### src/rtl/fir_sample_source.sv
`default_nettype none
// ============================================================================
// Module      : fir_sample_source
// Description : Buffered Q1.7 sample player with rate divider and zero flush,
//               driving the FIR datapath input over a valid/ready handshake.
// Revision    : 1.0 - initial release
// ============================================================================
module fir_sample_source #(
  parameter int DATA_W    = 8,
  parameter int DEPTH     = 16,
  parameter int ADDR_W    = 4,
  parameter int FLUSH_LEN = 8,
  parameter int DIV_W     = 8
) (
  input  logic              clk,
  input  logic              global_reset,
  input  logic              wr_en,
  input  logic [ADDR_W-1:0] wr_addr,
  input  logic [DATA_W-1:0] wr_data,
  input  logic [ADDR_W:0]   seq_len,
  input  logic [DIV_W-1:0]  rate_div,
  input  logic              start,
  input  logic              abort,
  output logic [DATA_W-1:0] xn,
  output logic              xn_valid,
  input  logic              xn_ready,
  output logic [ADDR_W:0]   sample_idx,
  output logic              busy,
  output logic              done
);

  // One spare bit so sequence-plus-flush counts never wrap
  localparam int CNT_W = ADDR_W + 2;

  typedef enum logic [1:0] {
    S_IDLE  = 2'd0,
    S_PLAY  = 2'd1,
    S_FLUSH = 2'd2,
    S_DONE  = 2'd3
  } state_t;

  state_t            r_state;
  state_t            w_next;

  logic [DATA_W-1:0] r_mem [DEPTH];
  logic [ADDR_W:0]   r_len;
  logic [DIV_W-1:0]  r_rate;
  logic [DIV_W-1:0]  r_div_cnt;
  logic [CNT_W-1:0]  r_load_cnt;
  logic [CNT_W-1:0]  w_total;
  logic              w_start;
  logic              w_active;
  logic              w_xfer;
  logic              w_slot;
  logic              w_more;
  logic              w_tick;
  logic              w_load;

  assign w_start  = start && (seq_len != '0);
  assign w_active = (r_state == S_PLAY) || (r_state == S_FLUSH);
  assign w_total  = CNT_W'(r_len) + CNT_W'(FLUSH_LEN);
  assign w_xfer   = xn_valid && xn_ready;
  assign w_slot   = !xn_valid || xn_ready;
  assign w_more   = r_load_cnt < w_total;
  assign w_tick   = r_div_cnt == r_rate;
  assign w_load   = w_active && w_slot && w_tick && w_more;

  assign busy = (r_state != S_IDLE);
  assign done = (r_state == S_DONE);

  always_ff @(posedge clk) begin
    if (global_reset) r_state <= S_IDLE;
    else              r_state <= w_next;
  end

  // r_load_cnt is one past the index currently presented on xn
  always_comb begin
    w_next = r_state;
    case (r_state)
      S_IDLE:  if (w_start) w_next = S_PLAY;
      S_PLAY:  if (w_xfer && (r_load_cnt == CNT_W'(r_len)))
                 w_next = (FLUSH_LEN == 0) ? S_DONE : S_FLUSH;
      S_FLUSH: if (w_xfer && !w_more) w_next = S_DONE;
      S_DONE:  w_next = S_IDLE;
      default: w_next = S_IDLE;
    endcase
    if (abort) w_next = S_IDLE;
  end

  // Buffer contents survive reset so a sequence can be replayed
  always_ff @(posedge clk) begin
    if (wr_en && (r_state == S_IDLE)) r_mem[wr_addr] <= wr_data;
  end

  always_ff @(posedge clk) begin
    if (global_reset || abort) begin
      xn         <= '0;
      xn_valid   <= 1'b0;
      sample_idx <= '0;
      r_div_cnt  <= '0;
      r_load_cnt <= '0;
    end else begin
      if ((r_state == S_IDLE) && w_start) begin
        r_len      <= (seq_len > (ADDR_W+1)'(DEPTH)) ? (ADDR_W+1)'(DEPTH) : seq_len;
        r_rate     <= rate_div;
        r_div_cnt  <= '0;
        r_load_cnt <= '0;
      end
      if (w_active && w_slot) begin
        if (w_load) begin
          xn         <= (r_load_cnt < CNT_W'(r_len)) ? r_mem[r_load_cnt[ADDR_W-1:0]] : '0;
          xn_valid   <= 1'b1;
          sample_idx <= r_load_cnt[ADDR_W:0];
          r_div_cnt  <= '0;
          r_load_cnt <= r_load_cnt + 1'b1;
        end else begin
          xn_valid <= 1'b0;
          if (!w_tick) r_div_cnt <= r_div_cnt + 1'b1;
          if (!w_more) xn <= '0;
        end
      end
    end
  end

endmodule
`default_nettype wire
### config.mk
export PLATFORM = asap7
export DESIGN_NAME = fir_sample_source
export DESIGN_NICKNAME = d
export VERILOG_FILES = /design/src/rtl/fir_sample_source.sv
export SDC_FILE = /design/constraint.sdc
export NUM_CORES = 1
export LEC_CHECK = 0
export ABC_AREA = 1
export BUFFER_PORTS_ARGS = -buffer_cell BUFx4_ASAP7_75t_R
export CAP_MARGIN = 10
export CORE_ASPECT_RATIO = 0.6
export CORE_UTILIZATION = 41
export CORNER = BC
export DETAILED_ROUTE_END_ITERATION = 6
export SYNTH_ARGS = -nofsm -noshare
export SYNTH_HDL_FRONTEND = slang
export SYNTH_SLANG_ARGS = --single-unit
### constraint.sdc
# times in ps, capacitances in fF
create_clock -name clk -period 195 [get_ports clk]
set_input_delay 9.75 -clock clk [delete_from_list [all_inputs] [get_ports clk]]
set_output_delay 9.75 -clock clk [all_outputs]
set_load 1 [all_outputs]
==> impl_metrics.env <==
export IMPL_hold_depth=5
export IMPL_worst_slack_ps=-3.211
export IMPL_final_min_clock_period_ps=198.2
export IMPL_max_slew_margin_pct=75.50
export IMPL_drv_slew=0
export IMPL_worst_r2r_startpoint="r_load_cnt[3]$_SDFF_PP0_"
export IMPL_required_ps=239
export IMPL_grt_pass1_vias=8259
export IMPL_whs_ps=4.300
export IMPL_rsz0062_at_grt="yes"
export IMPL_worst_pin_slew_ps=78.40
export IMPL_start_util_pct=41.55
export IMPL_synth_top_area_share_pct=37.71
export IMPL_fin_crit_sh_pct=101.6
export IMPL_worstReg2RegEnd="xn[2]$_SDFFE_PP0P_"
export IMPL_num_io_pins=47
export IMPL_crit_chain="BUFx3 -> INVx3 -> NAND2x1 -> AOI21x1 -> NOR2x1 -> AOI21x1 -> BUFx3 -> OAI21x1 -> BUFx6f -> NAND2x1 -> AOI21x1"
export IMPL_cp_end_kind="flop"
export IMPL_pre_cts_ws_ps=-5.736
export IMPL_ys_types=32
export IMPL_grt_usage_pct=8.856
export IMPL_ant_nets=0
export IMPL_violations="negative setup slack"
export IMPL_worst_r2r_setup_slack_ps=-3
export IMPL_final_util_pct=51.78
export IMPL_cts_buffers=17
export IMPL_ir_drop_v=0.01025
export IMPL_crit_fanout=8
export IMPL_totalWireLength_um=2862
export IMPL_clk_pin_slew_ps=11
export IMPL_post_drt_wl_per_cell_um=2.131
export IMPL_drc=0
export IMPL_min_from="rate_div[4]"
export IMPL_max_stage_delay_ps=44
export IMPL_path_class="reg2reg"
export IMPL_htree_levels=4
export IMPL_p_leak_uw=0.1201
export IMPL_synth_top_cell_by_area="DFFHQNx1"
export IMPL_cts_tree="built"
export IMPL_crit_path_top_delay_cell="DFFHQNx1"
export IMPL_cp_arrival_ps=242
export IMPL_synthFlopType="DFFHQNx1"
export IMPL_synth_comb_area_leader="simple AND/OR/NAND/NOR gates"
export IMPL_row_count=51
export IMPL_syn_area_per_cell_um2=0.1289
export IMPL_area_growth_pct=24.61
export IMPL_ys_ff_latch=171
export IMPL_maxCapViolations=0
export IMPL_grt_overflow=0
export IMPL_routabilityCongestion=0.5629
export IMPL_syn_area_um2=132.2
export IMPL_outcome="finished with violations"
export IMPL_synth_xor_area_share_pct=1.963
export IMPL_cp_common_cell="AOI21x1"
export IMPL_start_kind="flop"
export IMPL_clock_latency_ps=64
export IMPL_synthArstFlopShare_pct=0
export IMPL_multiInputGateArea_um2=75.58
export IMPL_yosys_top_cells_area="DFFHQNx1 (38%), NAND2x1 (16%), OA21x2 (9.5%)"
export IMPL_finalSetupViolCount=8
export IMPL_grt_pass1_wl_um=4394
export IMPL_postSynthNetCount=1057
export IMPL_dr_pass1_iters=2
export IMPL_cts_sinks=171
export IMPL_core_um2=318.3
export IMPL_synth_simple_area_share_pct=27.98
export IMPL_fin_skew_ps=9.636
export IMPL_final_seq_area_um2=49.94
export IMPL_hold_violations=0
export IMPL_hpwl_um=1967
export IMPL_die_area_um2=400.7
export IMPL_min_to="r_rate[4]$_DFFE_PP_"
export IMPL_diodes=0
export IMPL_ctsRootBufferMaster="BUFx8"
export IMPL_yosys_warnings=1
export IMPL_drive_above_1_share_pct=38.76
export IMPL_drtIter0Drc=114
export IMPL_fmax_ghz=5.045
export IMPL_yosysMostFrequentCell="NAND2x1"
export IMPL_die_x_um=25.19
export IMPL_clk_path_buf_depth=2
export IMPL_nFillCells=1620
export IMPL_hold_class="in2reg"
export IMPL_nNetsFinal=1259
export IMPL_yosys_top_cells_count="NAND2x1 (245), DFFHQNx1 (171), OA21x2 (123)"
export IMPL_num_vias=9198
export IMPL_grt_max_degree=29
export IMPL_p_per_area_mw_per_mm2=28420
export IMPL_synthAdderAreaFrac_pct=0
export IMPL_avgViaCountPerCell=6.849
export IMPL_synthCells=1026
export IMPL_r2r_cells=11
export IMPL_ys_seq_area_share_pct=37.71
export IMPL_port_buffers=46
export IMPL_die_y_um=15.91
export IMPL_synth_compound_area_share_pct=26.32
[final cells by class]
class	instances	area share [%]
multi-input cells	740	45.87
flip-flops and latches	171	30.30
repair buffers	248	15.55
clock buffers	25	4.459
well taps	102	1.805
inverters	50	1.451
clock inverters	7	0.5663
[power breakdown]
part	total (uW)	switching [uW]	internal (uW)	leakage, uW
logic	987	402	584	0.0869
registers	1960	219	1740	0.0253
clock network	1730	626	1110	0.00795
[registers in the layout, summed over array words and instances (netlist names)]
name / flops
r_mem: 128
r_div_cnt: 8
r_rate: 8
xn: 8
r_load_cnt: 6
r_len: 5
sample_idx: 5
r_state: 2
xn_valid: 1
[critical path, delay by kind of cell, from the launching register on]
kind	cells	cell delay (ps)
AO/OA/AOI/OAI	4	42
buffers and inverters	4	60
flip-flops	1	44
AND/OR/NAND/NOR	3	31
[kinds of logic (layout without fill, tap and decap cells)]
group           count (synthesis)  after routing
compound gates                318            318
buf+inv                       115            330
xor+xnor                       16             16
simple gates                  406            406
flops                         171            171
[per-layer routing]
layer  routed length [um]  track usage, %
M2                   1409           24.56
M4                    201           2.340
M6                      0               0
M5                     67           1.760
M7                      0               0
M3                   1183           14.74
[worst max-delay path by stage]
stage / startpoint / endpoint / slack (ps) / cells after the start
after floorplan: r_state[0]$_SDFFE_PP0P_ / r_mem[11][2]$_DFFE_PP_ / -0.5 / 6
after global placement: r_load_cnt[2]$_SDFF_PP0_ / xn[4]$_SDFFE_PP0P_ / -5 / 9
after detailed placement: r_load_cnt[2]$_SDFF_PP0_ / xn[6]$_SDFFE_PP0P_ / -6 / 9
after CTS: r_load_cnt[3]$_SDFF_PP0_ / xn[2]$_SDFFE_PP0P_ / -1 / 11
after global routing: r_load_cnt[3]$_SDFF_PP0_ / xn[2]$_SDFFE_PP0P_ / -9 / 11
final: r_load_cnt[3]$_SDFF_PP0_ / xn[2]$_SDFFE_PP0P_ / -3 / 11
[per-stage QoR]
step	setup TNS, ps	total power [uW]	instance area (um^2)	cells
2_1_floorplan	-10.83	2782	132.3	1026
3_3_place_gp	-37.81	2933	146.2	1214
3_5_place_dp	-75.53	2934	146.2	1214
4_1_cts	-3.967	4689	160.0	1317
5_1_grt	-108.9	4802	164.8	1343
6_report	-12.80	4683	164.8	1343
[placed cells by master (no fill, tap or decap), types with 2 or more instances in the layout]
master,n
DFFHQNx1,166
NOR3x1,5
OR4x1,2
BUFx6f,40
OAI21x1,67
BUFx12f,6
INVx1,42
BUFx4f,3
AND3x1,7
INVx2,4
XOR2x2,14
BUFx24,4
AO21x1,19
INVx4,2
BUFx2,72
NAND2x1,229
BUFx3,80
BUFx16f,18
AND2x2,10
NOR2x1,109
BUFx12,2
INVx3,3
NOR2x2,9
INVx6,2
OA21x2,123
AO22x1,4
AOI21x1,105
INVx5,3
DFFHQNx2,5
BUFx4,47
NAND2x2,27
AND3x2,3
OR3x1,2
[what timing repair did]
action | in CTS | in global routing
hold endpoints to repair | 146 | 4
hold buffers | 66 | 4
setup buffers | 5 | 18
endpoints found under the setup margin | 19 | 77
resized for setup | 9 | 39
gates cloned | 0 | 4
pin swaps | 7 | 22
No activity file was read; power rests on OpenSTA's default activity.
